Note: the PDK is modified. The flow below ran on ASAP7 with modified .lib files, in which the cells' delays, pin capacitances and power were randomly rescaled. The results are therefore not those of the original ASAP7. The other PDK files (.lef, .gds, wire RC) are unchanged.

$ cat src/rtl/mem_port_router.sv
// mem_port_router: round-robin arbiter of NUM_CH requestors onto one memory port,
// with per-channel address counters and an in-order tag FIFO for read responses.
`ifndef MEM_ADDR_SIZE
`define MEM_ADDR_SIZE 16
`endif
`ifndef MEM_BANDWIDTH
`define MEM_BANDWIDTH 4
`endif

module mem_port_router #(
    parameter int                NUM_CH  = 3,
    parameter int                ADDR_W  = `MEM_ADDR_SIZE,
    parameter int                DATA_W  = `MEM_BANDWIDTH*8,
    parameter int                MAX_OUT = 16,
    parameter logic [NUM_CH-1:0] WR_MASK = 3'b100
) (
    input  logic                           clk,
    input  logic                           rst_n,
    input  logic                           start,
    input  logic [NUM_CH-1:0][ADDR_W-1:0]  ch_start_addr,
    input  logic [NUM_CH-1:0]              ch_req,
    input  logic [NUM_CH-1:0][DATA_W-1:0]  ch_wdata,
    output logic [NUM_CH-1:0]              ch_ack,
    output logic [NUM_CH-1:0]              ch_rvalid,
    output logic [DATA_W-1:0]              ch_rdata,
    output logic [ADDR_W-1:0]              mem_addr,
    output logic [DATA_W-1:0]              mem_write_data,
    output logic                           mem_read_valid,
    output logic                           mem_write_valid,
    input  logic [DATA_W-1:0]              mem_data,
    input  logic                           mem_valid,
    output logic [$clog2(MAX_OUT):0]       outstanding,
    output logic                           armed,
    output logic                           err_rsp
);

    localparam int PW = (NUM_CH > 1) ? $clog2(NUM_CH) : 1;
    localparam int AW = $clog2(MAX_OUT);

    logic                          armed_q;
    logic [PW-1:0]                 ptr_q;
    logic [PW-1:0]                 ptr_d;
    logic [NUM_CH-1:0][ADDR_W-1:0] addr_q;
    logic [MAX_OUT-1:0][PW-1:0]    tag_q;
    logic [AW-1:0]                 wr_q;
    logic [AW-1:0]                 rd_q;
    logic [AW:0]                   cnt_q;
    logic                          err_q;

    logic [NUM_CH-1:0] elig;
    logic              gnt_vld;
    logic [PW-1:0]     gnt_idx;
    logic              gnt_wr;
    logic [PW:0]       j;
    logic              push;
    logic              pop;
    logic              stray;

    // Read eligibility uses the registered count, so a same-cycle pop never frees a slot.
    always_comb begin
        elig = '0;
        for (int k = 0; k < NUM_CH; k++) begin
            elig[k] = armed_q && !start && ch_req[k]
                      && (WR_MASK[k] || (cnt_q < (AW+1)'(MAX_OUT)));
        end
    end

    always_comb begin
        gnt_vld = 1'b0;
        gnt_idx = '0;
        j       = '0;
        for (int i = 0; i < NUM_CH; i++) begin
            j = {1'b0, ptr_q} + (PW+1)'(i);
            if (j >= (PW+1)'(NUM_CH)) begin
                j = j - (PW+1)'(NUM_CH);
            end
            if (!gnt_vld && elig[j[PW-1:0]]) begin
                gnt_vld = 1'b1;
                gnt_idx = j[PW-1:0];
            end
        end
    end

    assign gnt_wr = WR_MASK[gnt_idx];
    assign ptr_d  = (gnt_idx == PW'(NUM_CH-1)) ? '0 : gnt_idx + PW'(1);

    always_comb begin
        ch_ack          = '0;
        mem_addr        = '0;
        mem_write_data  = '0;
        mem_read_valid  = 1'b0;
        mem_write_valid = 1'b0;
        if (gnt_vld) begin
            ch_ack[gnt_idx] = 1'b1;
            mem_addr        = addr_q[gnt_idx];
            mem_write_valid = gnt_wr;
            mem_read_valid  = !gnt_wr;
            if (gnt_wr) begin
                mem_write_data = ch_wdata[gnt_idx];
            end
        end
    end

    assign push  = mem_read_valid;
    assign pop   = armed_q && mem_valid && (cnt_q != '0);
    assign stray = armed_q && mem_valid && (cnt_q == '0);

    always_comb begin
        ch_rvalid = '0;
        if (pop) begin
            ch_rvalid[tag_q[rd_q]] = 1'b1;
        end
    end

    assign ch_rdata    = armed_q ? mem_data : '0;
    assign outstanding = cnt_q;
    assign armed       = armed_q;
    assign err_rsp     = err_q;

    always_ff @(posedge clk or negedge rst_n) begin
        if (!rst_n) begin
            armed_q <= 1'b0;
            ptr_q   <= '0;
            addr_q  <= '0;
            tag_q   <= '0;
            wr_q    <= '0;
            rd_q    <= '0;
            cnt_q   <= '0;
            err_q   <= 1'b0;
        end else if (start) begin
            armed_q <= 1'b1;
            ptr_q   <= '0;
            addr_q  <= ch_start_addr;
            wr_q    <= '0;
            rd_q    <= '0;
            cnt_q   <= '0;
            err_q   <= 1'b0;
        end else begin
            if (gnt_vld) begin
                addr_q[gnt_idx] <= addr_q[gnt_idx] + ADDR_W'(1);
                ptr_q           <= ptr_d;
            end
            if (push) begin
                tag_q[wr_q] <= gnt_idx;
                wr_q        <= wr_q + AW'(1);
            end
            if (pop) begin
                rd_q <= rd_q + AW'(1);
            end
            if (push && !pop) begin
                cnt_q <= cnt_q + (AW+1)'(1);
            end else if (pop && !push) begin
                cnt_q <= cnt_q - (AW+1)'(1);
            end
            if (stray) begin
                err_q <= 1'b1;
            end
        end
    end

endmodule

$ cat config.mk
export PLATFORM = asap7
export DESIGN_NAME = mem_port_router
export DESIGN_NICKNAME = d
export VERILOG_FILES = /design/src/rtl/mem_port_router.sv
export SDC_FILE = /design/constraint.sdc
export NUM_CORES = 1
export LEC_CHECK = 0
export ABC_AREA = 1
export BUFFER_PORTS_ARGS = -buffer_cell BUFx2_ASAP7_75t_R
export CORE_MARGIN = 2
export CORE_UTILIZATION = 32
export CORNER = TC
export CTS_BUF_LIST = BUFx16f_ASAP7_75t_R
export DETAILED_ROUTE_END_ITERATION = 7
export GPL_TIMING_DRIVEN = 1
export PLACE_DENSITY = 0.61
export SLEW_MARGIN = 15
export SYNTH_ARGS = -nofsm -noshare
export SYNTH_HDL_FRONTEND = slang
export SYNTH_SLANG_ARGS = --single-unit
export TC_NLDM_LIB_FILES = /design/modified/asap7sc7p5t_AO_RVT_TT_nldm_211120.lib /design/modified/asap7sc7p5t_INVBUF_RVT_TT_nldm_220122.lib /design/modified/asap7sc7p5t_OA_RVT_TT_nldm_211120.lib /design/modified/asap7sc7p5t_SIMPLE_RVT_TT_nldm_211120.lib /design/modified/asap7sc7p5t_SEQ_RVT_TT_nldm_220123.lib
$ cat constraint.sdc
# times in ps, capacitances in fF
create_clock -name clk -period 1010 [get_ports clk]
set_clock_uncertainty 20 [all_clocks]
set_input_delay 101 -clock clk [delete_from_list [all_inputs] [get_ports clk]]
set_output_delay 101 -clock clk [all_outputs]
set_load 2 [all_outputs]
$ cat asap7_excerpts/config.mk
# Excerpt of asap7/config.mk
# The design's config.mk overrides what is set with ?=.
export DONT_USE_CELLS          = *x1p*_ASAP7* *xp*_ASAP7*
export DONT_USE_CELLS          += SDF* ICG*
export MIN_ROUTING_LAYER       ?= M2
export MIN_CLK_ROUTING_LAYER   ?= M4
export MAX_ROUTING_LAYER       ?= M7
$ cat asap7_excerpts/tech.lef
# Excerpt of asap7/lef/asap7_tech_1x_201209.lef
LAYER M2
  TYPE ROUTING ;
  DIRECTION HORIZONTAL ;
  WIDTH 0.018 ;
  PITCH 0.045 0.036 ;
END M2
LAYER M3
  TYPE ROUTING ;
  DIRECTION VERTICAL ;
  PITCH 0.036 ;
  WIDTH 0.018 ;
END M3
LAYER M4
  TYPE ROUTING ;
  DIRECTION HORIZONTAL ;
  PITCH 0.048 ;
  WIDTH 0.024 ;
END M4
LAYER M5
  TYPE ROUTING ;
  DIRECTION VERTICAL ;
  PITCH 0.048 ;
  WIDTH 0.024 ;
END M5
LAYER M6
  TYPE ROUTING ;
  DIRECTION HORIZONTAL ;
  PITCH 0.064 ;
  WIDTH 0.032 ;
END M6
LAYER M7
  TYPE ROUTING ;
  DIRECTION VERTICAL ;
  PITCH 0.064 ;
  WIDTH 0.032 ;
  TYPE ROUTING ;
  DIRECTION VERTICAL ;
END M7
# Excerpt of asap7/lef/asap7sc7p5t_28_R_1x_220121a.lef
SITE asap7sc7p5t
  CLASS CORE ;
  SIZE 0.054 BY 0.270 ;
END asap7sc7p5t
$ cat asap7_excerpts/setRC.tcl
# Excerpt of asap7/setRC.tcl
# Resistance in kohm and capacitance in fF, per um of wire. Final timing uses extracted values instead.
set_layer_rc -layer M2 -resistance 4.62311E-02 -capacitance 1.84542E-01
set_layer_rc -layer M3 -resistance 3.63251E-02 -capacitance 1.53955E-01
set_layer_rc -layer M4 -resistance 2.03083E-02 -capacitance 1.89434E-01
set_layer_rc -layer M5 -resistance 1.93005E-02 -capacitance 1.71593E-01
set_layer_rc -layer M6 -resistance 1.18619E-02 -capacitance 1.76146E-01
set_layer_rc -layer M7 -resistance 1.25311E-02 -capacitance 1.47030E-01
set_wire_rc -signal -resistance 3.23151E-02 -capacitance 1.73323E-01
set_wire_rc -clock -resistance 5.13971E-02 -capacitance 1.44549E-01
$ cat asap7_excerpts/modified/cells.lib
/* modified .lib: these are not the original PDK's values */
/* An excerpt, not the whole library; the values are the modified ones that the flow read. Cells:
   for some kinds of gate, the type with the most instances after synthesis of run 1. It also covers
   part of the worst setup path after layout of run 1. Some of that path's arcs have their delay
   table, with only the index points near the path's slews and loads. Where several tables fit an
   arc's edges, the slowest sets its delay; tables that set no delay on this path are left out.
   Further tables are examples, with their first few index points only. All files have the units and
   conditions of the first. Everything else is left out. */
/* /design/modified/asap7sc7p5t_AO_RVT_TT_nldm_211120.lib (modified) */
library (asap7sc7p5t_AO_RVT_TT_nldm_211120) {
  delay_model : table_lookup;
  capacitive_load_unit (1,ff);
  leakage_power_unit : "1pW";
  time_unit : "1ps";
  voltage_unit : "1V";
  nom_voltage : 0.7;
  lu_table_template (delay_template_7x7_x1) {
    variable_1 : input_net_transition;
    variable_2 : total_output_net_capacitance;
  }
  cell (AO21x1_ASAP7_75t_R) {
    area : 0.08748;
    leakage_power () {
      value : 95.8531;
    }
    pin (Y) {
      direction : output;
      function : "(A1 * A2) + (B)";
      timing () {
        related_pin : "B";
        timing_sense : positive_unate;
        timing_type : combinational;
        when : "(!A1 * A2)";
        cell_fall (delay_template_7x7_x1) {
          index_1 ("10, 20");
          index_2 ("0.72, 1.44");
          values ( \
            "16.985, 19.3346", \
            "18.9554, 21.2894" \
          );
        }
      }
    }
    pin (A1) {
      direction : input;
      capacitance : 0.67835;
    }
    pin (A2) {
      direction : input;
      capacitance : 0.695424;
    }
    pin (B) {
      direction : input;
      capacitance : 0.696299;
    }
  }
}
/* /design/modified/asap7sc7p5t_INVBUF_RVT_TT_nldm_220122.lib (modified) */
library (asap7sc7p5t_INVBUF_RVT_TT_nldm_211120) {
  lu_table_template (delay_template_7x7_x1) {
    variable_1 : input_net_transition;
    variable_2 : total_output_net_capacitance;
  }
  power_lut_template (power_template_7x7_x1) {
    variable_1 : input_transition_time;
    variable_2 : total_output_net_capacitance;
  }
  cell (BUFx2_ASAP7_75t_R) {
    area : 0.0729;
    leakage_power () {
      value : 152.797;
    }
    pin (Y) {
      direction : output;
      function : "A";
      timing () {
        related_pin : "A";
        timing_sense : positive_unate;
        timing_type : combinational;
        cell_rise (delay_template_7x7_x1) {
          index_1 ("5, 10");
          index_2 ("1.44, 2.88, 5.76, 11.52, 23.04, 46.08, 92.16");
          values ( \
            "10.1121, 12.0919, 15.6595, 22.4896, 35.974, 62.8798, 116.634", \
            "11.1735, 13.1117, 16.7447, 23.5342, 37.0037, 63.9129, 117.667" \
          );
        }
      }
    }
    pin (A) {
      direction : input;
      capacitance : 0.550307;
    }
  }
  cell (INVx1_ASAP7_75t_R) {
    area : 0.04374;
    leakage_power () {
      value : 39.3923;
    }
    pin (Y) {
      direction : output;
      function : "!A";
      timing () {
        related_pin : "A";
        timing_sense : negative_unate;
        timing_type : combinational;
        cell_fall (delay_template_7x7_x1) {
          index_1 ("20, 40");
          index_2 ("0.72, 1.44, 2.88");
          values ( \
            "7.47851, 9.89698, 13.6173", \
            "9.81906, 13.1887, 18.1916" \
          );
        }
      }
      internal_power () {
        related_pin : "A";
        rise_power (power_template_7x7_x1) {
          index_1 ("5, 10");
          index_2 ("0.72, 1.44");
          values ( \
            "0.168991, 0.173412", \
            "0.161569, 0.165741" \
          );
        }
      }
    }
    pin (A) {
      direction : input;
      capacitance : 0.836903;
    }
  }
}
/* /design/modified/asap7sc7p5t_OA_RVT_TT_nldm_211120.lib (modified) */
library (asap7sc7p5t_OA_RVT_TT_nldm_211120) {
  lu_table_template (delay_template_7x7_x1) {
    variable_1 : input_net_transition;
    variable_2 : total_output_net_capacitance;
  }
  cell (OA21x2_ASAP7_75t_R) {
    area : 0.10206;
    pin (Y) {
      direction : output;
      function : "(A1 * B) + (A2 * B)";
      timing () {
        related_pin : "A2";
        timing_sense : positive_unate;
        timing_type : combinational;
        cell_fall (delay_template_7x7_x1) {
          index_1 ("10, 20");
          index_2 ("2.88, 5.76");
          values ( \
            "18.2895, 21.954", \
            "20.305, 23.9789" \
          );
        }
      }
    }
    pin (A1) {
      direction : input;
      capacitance : 0.554684;
    }
    pin (A2) {
      direction : input;
      capacitance : 0.584891;
    }
    pin (B) {
      direction : input;
      capacitance : 0.572654;
    }
  }
  cell (OAI21x1_ASAP7_75t_R) {
    area : 0.11664;
    leakage_power () {
      value : 124.676;
    }
    pin (Y) {
      direction : output;
      function : "(!A1 * !A2) + (!B)";
    }
    pin (A1) {
      direction : input;
      capacitance : 1.1124;
    }
    pin (A2) {
      direction : input;
      capacitance : 0.952497;
    }
    pin (B) {
      direction : input;
      capacitance : 1.25069;
    }
  }
}
/* /design/modified/asap7sc7p5t_SIMPLE_RVT_TT_nldm_211120.lib (modified) */
library (asap7sc7p5t_SIMPLE_RVT_TT_nldm_211120) {
  lu_table_template (delay_template_7x7_x1) {
    variable_1 : input_net_transition;
    variable_2 : total_output_net_capacitance;
  }
  power_lut_template (power_template_7x7_x1) {
    variable_1 : input_transition_time;
    variable_2 : total_output_net_capacitance;
  }
  cell (AND2x2_ASAP7_75t_R) {
    area : 0.08748;
    leakage_power () {
      value : 155.777;
    }
    pin (Y) {
      direction : output;
      function : "(A * B)";
      timing () {
        related_pin : "B";
        timing_sense : positive_unate;
        timing_type : combinational;
        cell_fall (delay_template_7x7_x1) {
          index_1 ("80, 160");
          index_2 ("1.44, 2.88");
          values ( \
            "34.3412, 37.2718", \
            "45.326, 48.6025" \
          );
        }
      }
    }
    pin (A) {
      direction : input;
      capacitance : 0.623491;
    }
    pin (B) {
      direction : input;
      capacitance : 0.678955;
    }
  }
  cell (FAx1_ASAP7_75t_R) {
    area : 0.20412;
    leakage_power () {
      value : 269.48;
    }
    pin (CON) {
      direction : output;
      function : "(!A * !B) + (!A * !CI) + (!B * !CI)";
      timing () {
        related_pin : "A";
        timing_sense : negative_unate;
        timing_type : combinational;
        cell_rise (delay_template_7x7_x1) {
          index_1 ("5, 10, 20");
          index_2 ("0.72, 1.44");
          values ( \
            "11.6576, 15.0773", \
            "12.6286, 16.081", \
            "14.3662, 17.8142" \
          );
        }
      }
    }
    pin (SN) {
      direction : output;
      function : "(A * B * !CI) + (A * !B * CI) + (!A * B * CI) + (!A * !B * !CI)";
    }
    pin (A) {
      direction : input;
      capacitance : 1.97312;
    }
    pin (B) {
      direction : input;
      capacitance : 2.15645;
    }
    pin (CI) {
      direction : input;
      capacitance : 1.61402;
    }
  }
  cell (NAND2x1_ASAP7_75t_R) {
    area : 0.08748;
    leakage_power () {
      value : 151.451;
    }
    pin (Y) {
      direction : output;
      function : "(!A) + (!B)";
      internal_power () {
        related_pin : "B";
        rise_power (power_template_7x7_x1) {
          index_1 ("5, 10, 20");
          index_2 ("0.72, 1.44, 2.88");
          values ( \
            "0.283087, 0.294348, 0.303468", \
            "0.27195, 0.280773, 0.290978", \
            "0.260933, 0.267646, 0.277815" \
          );
        }
      }
    }
    pin (A) {
      direction : input;
      capacitance : 1.26743;
    }
    pin (B) {
      direction : input;
      capacitance : 1.26762;
    }
  }
  cell (NAND2x2_ASAP7_75t_R) {
    area : 0.1458;
    pin (Y) {
      direction : output;
      function : "(!A) + (!B)";
      timing () {
        related_pin : "B";
        timing_sense : negative_unate;
        timing_type : combinational;
        cell_rise (delay_template_7x7_x1) {
          index_1 ("40, 80");
          index_2 ("5.76, 11.52, 23.04");
          values ( \
            "19.5534, 27.3077, 42.1424", \
            "26.5912, 36.4018, 51.9197" \
          );
        }
      }
    }
    pin (A) {
      direction : input;
      capacitance : 2.46022;
    }
    pin (B) {
      direction : input;
      capacitance : 2.61059;
    }
  }
  cell (NOR2x1_ASAP7_75t_R) {
    area : 0.08748;
    leakage_power () {
      value : 69.7534;
    }
    pin (Y) {
      direction : output;
      function : "(!A * !B)";
    }
    pin (A) {
      direction : input;
      capacitance : 1.15156;
    }
    pin (B) {
      direction : input;
      capacitance : 1.16976;
    }
  }
  cell (NOR2x2_ASAP7_75t_R) {
    area : 0.1458;
    pin (Y) {
      direction : output;
      function : "(!A * !B)";
      timing () {
        related_pin : "A";
        timing_sense : negative_unate;
        timing_type : combinational;
        cell_fall (delay_template_7x7_x1) {
          index_1 ("160, 320");
          index_2 ("11.52, 23.04, 46.08");
          values ( \
            "60.0351, 83.6717, 119.843", \
            "81.5511, 113.186, 162.172" \
          );
        }
      }
    }
    pin (A) {
      direction : input;
      capacitance : 2.22041;
    }
    pin (B) {
      direction : input;
      capacitance : 2.35845;
    }
  }
  cell (OR3x1_ASAP7_75t_R) {
    area : 0.08748;
    leakage_power () {
      value : 81.0049;
    }
    pin (Y) {
      direction : output;
      function : "(A) + (B) + (C)";
    }
    pin (A) {
      direction : input;
      capacitance : 0.556018;
    }
    pin (B) {
      direction : input;
      capacitance : 0.519878;
    }
    pin (C) {
      direction : input;
      capacitance : 0.520147;
    }
  }
  cell (OR5x1_ASAP7_75t_R) {
    area : 0.11664;
    pin (Y) {
      direction : output;
      function : "(A) + (B) + (C) + (D) + (E)";
      timing () {
        related_pin : "B";
        timing_sense : positive_unate;
        timing_type : combinational;
        cell_fall (delay_template_7x7_x1) {
          index_1 ("5, 10");
          index_2 ("1.44, 2.88");
          values ( \
            "29.1247, 33.8509", \
            "29.8274, 34.5335" \
          );
        }
      }
    }
    pin (A) {
      direction : input;
      capacitance : 0.485661;
    }
    pin (B) {
      direction : input;
      capacitance : 0.441487;
    }
    pin (C) {
      direction : input;
      capacitance : 0.439926;
    }
    pin (D) {
      direction : input;
      capacitance : 0.440518;
    }
    pin (E) {
      direction : input;
      capacitance : 0.475587;
    }
  }
  cell (TIEHIx1_ASAP7_75t_R) {
    area : 0.04374;
    leakage_power () {
      value : 1.13988;
    }
    pin (H) {
      direction : output;
      function : "1";
    }
  }
  cell (XOR2x2_ASAP7_75t_R) {
    area : 0.16038;
    leakage_power () {
      value : 308.691;
    }
    pin (Y) {
      direction : output;
      function : "(A * !B) + (!A * B)";
      timing () {
        related_pin : "A";
        timing_sense : positive_unate;
        timing_type : combinational;
        when : "!B";
        cell_rise (delay_template_7x7_x1) {
          index_1 ("5, 10");
          index_2 ("1.44, 2.88");
          values ( \
            "19.0378, 22.2665", \
            "20.0348, 23.2613" \
          );
        }
      }
    }
    pin (A) {
      direction : input;
      capacitance : 1.105;
    }
    pin (B) {
      direction : input;
      capacitance : 1.16644;
    }
  }
}
/* /design/modified/asap7sc7p5t_SEQ_RVT_TT_nldm_220123.lib (modified) */
library (asap7sc7p5t_SEQ_RVT_TT_nldm_220123) {
  lu_table_template (delay_template_7x7) {
    variable_1 : input_net_transition;
    variable_2 : total_output_net_capacitance;
  }
  power_lut_template (passive_power_template_7x1) {
    variable_1 : input_transition_time;
  }
  cell (DFFASRHQNx1_ASAP7_75t_R) {
    area : 0.37908;
    leakage_power () {
      value : 279.898;
    }
    pin (QN) {
      direction : output;
      function : "IQN";
      timing () {
        related_pin : "CLK";
        timing_sense : non_unate;
        timing_type : rising_edge;
        cell_rise (delay_template_7x7) {
          index_1 ("5, 10, 20");
          index_2 ("0.72, 1.44");
          values ( \
            "47.1831, 51.9548", \
            "48.7698, 53.54", \
            "51.8568, 56.6428" \
          );
        }
      }
    }
    pin (CLK) {
      direction : input;
      capacitance : 0.64343;
      internal_power () {
        when : "(!D * !RESETN * !SETN * !QN)";
        rise_power (passive_power_template_7x1) {
          index_1 ("5, 10, 20");
          values ( \
            "0.269684, 0.266749, 0.26182" \
          );
        }
      }
    }
    pin (D) {
      direction : input;
      capacitance : 0.780734;
    }
    pin (RESETN) {
      direction : input;
      capacitance : 1.02831;
    }
    pin (SETN) {
      direction : input;
      capacitance : 1.50044;
    }
    ff (IQN,IQNN) {
      clear : "!SETN";
      clocked_on : "CLK";
      next_state : "!D";
      preset : "!RESETN";
    }
  }
}
The following results are with the modified .lib, not the original.
# Cells and area after synthesis of run 1, for the excerpt's cell types
# synth_cell_usage
cell_type	n	area_um2
INVx1	167	7.305
NAND2x1	103	9.010
DFFASRHQNx1	97	36.771
AND2x2	79	6.911
OAI21x1	56	6.532
AO21x1	50	4.374
OR3x1	33	2.887
BUFx2	33	2.406
NOR2x1	32	2.799
OA21x2	20	2.041
NAND2x2	10	1.458
XOR2x2	9	1.443
NOR2x2	6	0.875
FAx1	2	0.408
OR5x1	1	0.117
TIEHIx1	1	0.044
other types (28)	143	18.035
all cells	842	103.416

# Cell delays on the worst setup path of the routed design of run 1
# With extracted wires. A load is pins plus wire; the timer also models wire resistance, so a delay can differ from the table's value at that load.
# layout_path_start
path_kind	input -> output
input_arrival_ps	101.0
# layout_arcs
cell_type	arc	edge_in_out	input_wire_delay_ps	in_slew_ps	fanout	output_load_fF	cell_delay_ps	out_arrival_ps
BUFx2	A to Y	rise to rise	0.1	0.2	57	55.04	47.7	148.8
NOR2x2	B to Y	rise to fall	13.2	169.1	5	7.72	47.4	209.4
NAND2x2	B to Y	fall to rise	0.4	56.1	7	6.54	23.2	233.0
INVx1	A to Y	rise to fall	0.9	28.4	1	0.50	7.6	241.5
OR5x1	B to Y	fall to fall	0.0	7.7	2	2.81	33.8	275.3
INVx1	A to Y	fall to rise	0.3	20.8	20	29.34	89.5	365.2
NOR2x2	A to Y	rise to fall	0.9	205.1	22	27.05	97.5	463.5
AND2x2	B to Y	fall to fall	1.8	122.6	1	0.65	38.5	503.8
OA21x2	A2 to Y	fall to fall	0.0	10.1	4	3.86	19.2	523.1
AO21x1	B to Y	fall to fall	0.6	13.3	1	1.21	19.2	542.8
INVx1	A to Y	fall to rise	0.2	10.6	1	0.65	6.3	549.3
BUFx2	A to Y	rise to rise	0.1	6.8	1	2.49	11.8	561.2
# layout_path_end
t_arrival_ps	561.4
required_ps	889.0
path_slack_ps	327.6

The following results are with the modified .lib, not the original.
==> flow_summary.ini, run 1 <==
[cts]
clock_sinks = 97
clock_latency_ps = 33
clk_path_buf_depth = 2
cts-htree-levels = 3
cts.reportedPaths.clkPinSlew_ps = 20
cts_buffers = 9
cts_tree = built
root_buffer = BUFx16f
ctsResizeCount = 0
cts_setup_buffers = 0
cts_hold_repair.buffers = 0

[power_and_ir_drop]
clkPwrFrac = 0.124
swShare = 0.505
cell_internal_pwr_uw = 434
leakage_nw = 91.9
p_sw_uw = 444
ir_drop_mv = 2.36
comb_power_share = 0.653
powerDensity_nw_per_um2 = 6920
p_total_uw = 878
sequentialPowerShare = 0.223

[logic_synthesis]
synth_seq_cells = 97
async_flop_share = 1.00
syn_avg_cell_area_um2 = 0.123
yosysMostFrequentCell = INVx1
synthesis.area_um2 = 103
synth.top_cell.area_share = 0.356
synthFlopType = DFFASRHQNx1
synthDistinctLibCells = 44
syn_inst = 842
synth_top_cell_by_area = DFFASRHQNx1
synth-warning-count = 1
synthTopCellsByCount = 167 x INVx1, 103 x NAND2x1, 97 x DFFASRHQNx1
synth_area_leaders = DFFASRHQNx1 36%, NAND2x1 8.7%, INVx1 7.1%
yosysSeqAreaShare = 0.356

[route]
route.detailed.drc = 0
drt-total-wl_um = 2740
drtIter0Drc = 194
avgRoutedWirePerCell_um = 2.18
vias = 8094
drt.antenna.violating_nets = 0
avgViaCountPerCell = 6.44
drtPass1Iterations = 4

[global_route]
grtUsageTotal = 0.0679
grt_pass1_wl_um = 4190
overflow = 0
grt_pass1_vias = 7649
grt_max_degree = 62

[place]
gp_congestion = 0.546
dp_hpwl_um = 2120
port_buffers = 213

[floorplan]
io-pin-count = 278
die_height_um = 22.0
core_area_um2 = 314
dieWidth_um = 22.0
rows = 65
die-area_um2 = 483
start_util = 0.330

[cells_and_area]
nets = 1307
drive_above_1_share = 0.338
area_growth_pct = 22.8
multi_input_comb_area_um2 = 55.2
seq_area_um2 = 36.8
utilization = 0.405
diodes = 0
fill_cells = 1655

[worst_setup_path]
required_ps = 889
path_max_fanout = 57
slowest_stage = NOR2x2
crit_family = simple AND/OR/NAND/NOR gates
critPathMostFrequentCell = INVx1
end_kind = primary output
path_cells = BUFx2 -> NOR2x2 -> NAND2x2 -> INVx1 -> OR5x1 -> INVx1 -> NOR2x2 -> AND2x2 -> OA21x2 -> AO21x1 -> INVx1 -> BUFx2
max_stage_delay_ps = 98
critPathKind = in2out
critPathLaunch = start
critical_path.startpoint_type = primary input
r2r_start = armed
worst_ep_arrival_time_ps = 561
worstPathBufferInverterCount = 5

[timing]
clock.fmax_mhz = 1470
hold_viol_final = 0
worst_pin_slew_ps = 236
finalSetupTns_ps = 0
slew_viol_final = 0
rsz0062_at_grt = no
max_slew_margin = 0.262
finalCriticalPeriod_ps = 682
finalCritPeriodShare = 0.676
setup_viol = 0

[run_status]
status = complete, no violations

[worst_hold_path]
min-delay-path-class = reg2reg
worstHoldStart = addr_q[5]

[flow_run]
maxCapViolCount = 0
state kept, by name, indices dropped and copies added, names as in the netlist:
name	flops
addr_q	48
tag_q	32
outstanding	5
rd_q	4
wr_q	4
ptr_q	2
armed	1
err_rsp	1
area by class of cell:
class / count / share of cell area
Sequential cell: 97 / 0.290
Inverter: 175 / 0.0616
Clock buffer: 9 / 0.0227
Multi-Input combinational cell: 526 / 0.435
Tap cell: 130 / 0.0299
Clock inverter: 7 / 0.00379
Tie cell: 97 / 0.0334
Timing Repair Buffer: 216 / 0.124
layout by cell type, fill, tap and decap left out, types with 6 or more instances in the layout:
| cell | n |
|---|---|
| BUFx16f | 9 |
| DFFASRHQNx1 | 97 |
| AO21x1 | 50 |
| AND3x1 | 7 |
| OR3x1 | 33 |
| OAI21x1 | 56 |
| NOR2x1 | 32 |
| NAND2x2 | 10 |
| NOR2x2 | 6 |
| TIEHIx1 | 97 |
| XOR2x2 | 9 |
| OA21x2 | 20 |
| AOI21x1 | 22 |
| NOR3x1 | 10 |
| NAND2x1 | 103 |
| INVx1 | 169 |
| INVx2 | 8 |
| AND2x2 | 79 |
| AO221x1 | 11 |
| BUFx2 | 213 |
| AO22x1 | 29 |
| NAND3x1 | 8 |
through the flow:
stage          instance area, um2  cells  setup WS (ps)  hold slack (ps)
6_report                      127   1257            328             32.8
5_1_grt                       127   1257            309             34.8
4_1_cts                       127   1257            314             33.7
3_5_place_dp                  124   1241            316             33.2
3_3_place_gp                  124   1241            314             33.2
2_1_floorplan                 108    938            594             31.7
power by group through the flow:
stage / Clock (mW) / Sequential (mW) / Combinational (mW)
2_1_floorplan: 0 / 0.189 / 0.500
3_3_place_gp: 0 / 0.197 / 0.574
3_5_place_dp: 0 / 0.197 / 0.577
4_1_cts: 0.111 / 0.196 / 0.578
5_1_grt: 0.114 / 0.198 / 0.604
6_report: 0.109 / 0.196 / 0.573
final timing paths:
kind                                      to  slack (ps)  cells past startpoint
worst max-delay path            mem_addr[13]         328                     12
worst max register to register     addr_q[0]         449                     10
min in group asynchronous         addr_q[19]          80                      1
worst min register to register     addr_q[5]          33                      1
max in group asynchronous            rd_q[2]         780                      2
worst min-delay path               addr_q[5]          33                      1
layer usage:
metal	GRT usage	wire length, um	vias up
M4	0.0298	279	166
M2	0.137	962	4323
M1	-	-	3128
M5	0.0262	178	0
M6	0	0	0
M7	0	0	-
M3	0.138	1320	477
logic make-up after synthesis:
logic type,synth area share
AOI/OAI and AO/OA,0.229
and+or+nand+nor,0.283
xor gates and xnor gates,0.0171
buffers and inverters,0.110
DFF,0.356
adders and majority gates,0.00395
other,0.000423
Note: power is estimated with default switching activity, not from simulation.
==> run 2: changes to the inputs <==
clock period = 675 ps   (was 1010 ps; I/O delays follow)
The following results are with the modified .lib, not the original.
==> run 2 against run 1 <==
Hold slack worse by 24 ps. Highest routed layer unchanged. Sequential power up 47%. Non-clock buffer count up 7.
==> flow_summary.ini, run 2 (same netlist as run 1, synthesis figures left out) <==
[cells_and_area]
final_cells = 1264
area_growth_pct = 24.4
final_area_um2 = 129
regMostFlops = addr_q
fill_cells = 1618
seq_area_um2 = 36.8
nets = 1314
largest_register_ffs = 48
drive_above_1_share = 0.344
diodes = 0
mostFrequentLayoutCells = 213 x BUFx2, 167 x INVx1, 103 x NAND2x1
layout_commonest_cell = BUFx2
multi_input_comb_area_um2 = 55.2

[timing]
rsz0062_at_grt = no
slew_viol_final = 0
worst_pin_slew_ps = 184
setup_slack_ps = 185
finalCriticalPeriod_ps = 490
max_slew_margin = 0.424
finalCritPeriodShare = 0.726
setup_viol = 0
finalSetupTns_ps = 0
clock.fmax_mhz = 2040
hold_viol_final = 0

[place]
dpl_cell_area_um2 = 124
post-place-ws_ps = 204
port_buffers = 213
placed_cells = 1246
dp_hpwl_um = 2120
gp_congestion = 0.545

[worst_setup_path]
endpoint = mem_addr[14]
rr_endpoint = addr_q[44]
path_max_fanout = 22
rrSetupSlack_ps = 203
critPathKind = reg2out
end_kind = primary output
required_ps = 588
worst_ep_arrival_time_ps = 403
critical_path.startpoint_type = flop
r2r_start = armed
critPathLaunch = armed
ff2ff_path_depth = 14

[route]
avgViaCountPerCell = 6.36
drt.antenna.violating_nets = 0
wl_m3_um = 1330
avgRoutedWirePerCell_um = 2.16
vias = 8044
wl_m2_um = 951
m4_length_um = 262
drtIter0Drc = 145
route.detailed.drc = 0
drt-total-wl_um = 2730
drtPass1Iterations = 4

[cts]
cts-htree-levels = 3
cts_setup_buffers = 0
clk_path_buf_depth = 2
cts.reportedPaths.clkPinSlew_ps = 10
cts_hold_repair.buffers = 0
clock_latency_ps = 32
ctsResizeCount = 0
cts_buffers = 9
cts_tree = built
root_buffer = BUFx16f
clock_sinks = 97

[worst_hold_path]
min-delay-path-class = in2async

[global_route]
grt_max_degree = 63
grt_pass1_wl_um = 4170
grtUsageTotal = 0.0679
overflow = 0
grt_pass1_vias = 7555

[run_status]
status = complete, no violations

[floorplan]
start_util = 0.330
rows = 65
core_area_um2 = 314
die-area_um2 = 483
die_height_um = 22.0
dieWidth_um = 22.0
io-pin-count = 278

[power_and_ir_drop]
p_total_mw = 1.34
ir_drop_mv = 2.70
powerDensity_nw_per_um2 = 10400
leakage_nw = 95.1

[flow_run]
maxCapViolCount = 0
==> run 2: cell count changes in the layout (fill, tap and decap cells not counted) <==
cell     change
INVx6        +1
BUFx6f       +1
INVx4        -1
BUFx3        +4
INVx1        -2
BUFx16f      +4
==> run 2: worst min path at each step <==
| stage | endpoint | cells after the start | start | slack, ps |
|---|---|---|---|---|
| 5_1_grt | tag_q[17] | 1 | rst_n | 7 |
| 6_report | tag_q[17] | 1 | rst_n | 9 |
| 3_5_place_dp | addr_q[2] | 1 | addr_q[2] | 33 |
| 4_1_cts | addr_q[20] | 2 | ch_start_addr[20] | 29 |
| 2_1_floorplan | addr_q[0] | 0 | rst_n | 28 |
| 3_3_place_gp | addr_q[2] | 1 | addr_q[2] | 33 |
==> run 2: final cells by class <==
cell class / count / area share
Tie cell: 97 / 0.0330
Clock inverter: 5 / 0.00329
Tap cell: 130 / 0.0295
Inverter: 175 / 0.0607
Sequential cell: 97 / 0.286
Multi-Input combinational cell: 526 / 0.429
Clock buffer: 11 / 0.0274
Timing Repair Buffer: 223 / 0.132
==> run 2: layer usage <==
layer | GRT usage | vias up | part of all wire
M1 | - | 3142 | -
M2 | 0.137 | 4284 | 0.35
M3 | 0.140 | 454 | 0.49
M4 | 0.0277 | 164 | 0.096
M5 | 0.0257 | 0 | 0.066
M6 | 0 | 0 | 0
M7 | 0 | - | 0
==> run 2: per-stage QoR <==
stage               hold WS (ps)   util
floorplan                   28.0      -
global placement            33.1  0.396
detailed placement          33.3  0.396
CTS                         28.8  0.408
global route                7.45  0.410
finish                      8.70  0.410
==> run 2: worst max-delay path, stage by stage (launching register included) <==
cell and delay [ps]:
DFFASRHQNx1 75, NOR2x2 32, NAND2x2 19, INVx1 7, OR5x1 33, INVx1 9, BUFx3 28, NOR2x2 59
AND2x2 37, OA21x2 18, AO21x1 18, INVx1 7, BUFx2 12
==> run 2: report_power, final <==
part	leakage (nW)	internal (mW)	switching (mW)	total [mW]
sequential	15.8	0.238	0.0508	0.289
clock	6.68	0.0930	0.0887	0.182
combinational	72.7	0.335	0.529	0.865
==> run 3: changes to the inputs <==
PLACE_DENSITY = 0.63   (was 0.61)
clock period = 430 ps   (was 675 ps; I/O delays follow)
The following results are with the modified .lib, not the original.
==> run 3 against run 2 <==
Critical endpoint is now mem_addr[15]. Clock power is 63% higher. Register-to-register slack worse by 170 ps. Critical path depth is 4 higher. Largest power group unchanged.
==> flow_summary.ini, run 3 (same netlist as run 1, synthesis figures left out) <==
[worst_setup_path]
critPathLaunch = ptr_q[0]
path_max_fanout = 11
r2r_start = ptr_q[1]
endpoint = mem_addr[15]
rrSetupSlack_ps = 31
worst_ep_arrival_time_ps = 349
path_cells = INVx1 -> NAND2x1 -> OAI21x1 -> INVx1 -> OAI21x1 -> NAND2x1 -> NAND3x1 -> NAND3x1 -> BUFx3 -> BUFx3 -> AO21x1 -> AO21x1 -> OAI21x1 -> NAND2x1 -> INVx1 -> BUFx2
critical_path.startpoint_type = flop
slowest_stage = DFFASRHQNx1
rr_endpoint = addr_q[44]
ff2ff_path_depth = 15
end_kind = primary output
required_ps = 367
max_stage_delay_ps = 77
critPathKind = reg2out

[cells_and_area]
drive_above_1_share = 0.349
largest_register_ffs = 48
area_growth_pct = 25.5
mostFrequentLayoutCells = 214 x BUFx2, 168 x INVx1, 103 x NAND2x1
layout_commonest_cell = BUFx2
multi_input_comb_area_um2 = 55.2
seq_area_um2 = 36.8
diodes = 0
nets = 1324
fill_cells = 1632
regMostFlops = addr_q

[cts]
root_buffer = BUFx16f
ctsResizeCount = 0
cts.reportedPaths.clkPinSlew_ps = 10
cts_tree = built
clock_latency_ps = 31
cts-htree-levels = 3
clk_path_buf_depth = 2
clock_sinks = 97
cts_buffers = 9

[global_route]
grt_max_degree = 80
overflow = 0
grt_pass1_vias = 7745
grt_pass1_wl_um = 4180
grtUsageTotal = 0.0674

[floorplan]
start_util = 0.330
rows = 65
io-pin-count = 278
die-area_um2 = 483
core_area_um2 = 314
die_height_um = 22.0
dieWidth_um = 22.0

[worst_hold_path]
min-delay-path-class = in2reg
worstHoldStart = ch_start_addr[20]

[power_and_ir_drop]
leakage_nw = 96.7
powerDensity_nw_per_um2 = 16300
comb_power_share = 0.646
cell_internal_pwr_mw = 1.07
ir_drop_mv = 5.89
sequentialPowerShare = 0.214
swShare = 0.497
p_total_mw = 2.12
p_sw_mw = 1.05
clkPwrFrac = 0.140

[timing]
clock.fmax_mhz = 2430
rsz0062_at_grt = no
hold_viol_final = 0
finalSetupTns_ps = 0
finalCritPeriodShare = 0.959
slew_viol_final = 0
max_slew_margin = 0.425
worst_pin_slew_ps = 184
setup_viol = 0
finalCriticalPeriod_ps = 412

[place]
port_buffers = 213
dp_hpwl_um = 2170
gp_congestion = 0.548

[run_status]
status = complete, no violations

[route]
avgViaCountPerCell = 6.39
avgRoutedWirePerCell_um = 2.14
vias = 8146
drtPass1Iterations = 6
drt-total-wl_um = 2720
drt.antenna.violating_nets = 0
drtIter0Drc = 180
route.detailed.drc = 0

[flow_run]
maxCapViolCount = 0
[run 3: stage by stage]
stage	util	instances	hold slack [ps]	cell area (um2)	setup WS, ps
floorplan	-	938	3.53	108	42.1
global placement	0.398	1255	30.8	125	21.2
detailed placement	0.398	1255	30.3	125	16.6
CTS	0.413	1272	4.79	130	6.94
global route	0.414	1274	4.65	130	2.36
finish	0.414	1274	5.75	130	17.8
[run 3: critical path, delay by kind of cell (launching register included)]
kind	cells	cell delay (ps)
compound gates	5	70
buf+inv	6	86
flops	1	76
simple gates	5	82
[run 3: final cells by class]
type                            count  area share
Tie cell                           97      0.0327
Clock buffer                       12      0.0296
Clock inverter                      4     0.00573
Timing Repair Buffer              233       0.134
Tap cell                          130      0.0292
Inverter                          175      0.0602
Sequential cell                    97       0.283
Multi-Input combinational cell    526       0.425
[run 3: repair_timing]
action,CTS,global route
hold endpoints to repair,7,0
setup endpoints to repair,0,1
hold buffers,1,0
setup buffers,0,2
[run 3: power by group through the flow]
| stage | clock (mW) | sequential, mW | combinational, mW |
|---|---|---|---|
| floorplan | 0 | 0.445 | 1.17 |
| global placement | 0 | 0.457 | 1.37 |
| detailed placement | 0 | 0.457 | 1.38 |
| CTS | 0.298 | 0.454 | 1.38 |
| global route | 0.307 | 0.460 | 1.44 |
| finish | 0.296 | 0.454 | 1.37 |
[run 3: how the worst min path moves through the flow]
| stage | end | slack [ps] | cells after the start |
|---|---|---|---|
| after global placement | tag_q[12] | 31 | 1 |
| after global routing | addr_q[20] | 5 | 2 |
| final | addr_q[20] | 6 | 2 |
| after floorplan | addr_q[0] | 4 | 0 |
| after CTS | addr_q[20] | 5 | 2 |
| after detailed placement | tag_q[12] | 30 | 1 |
[run 3: per-layer routing]
metal  global-route usage  vias up  routed length (um)
M7                      0        -                   0
M6                      0        0                   0
M5                 0.0259        0                 177
M4                 0.0251      158                 266
M3                  0.139      498                1330
M2                  0.137     4328                 947
M1                      -     3162                   -
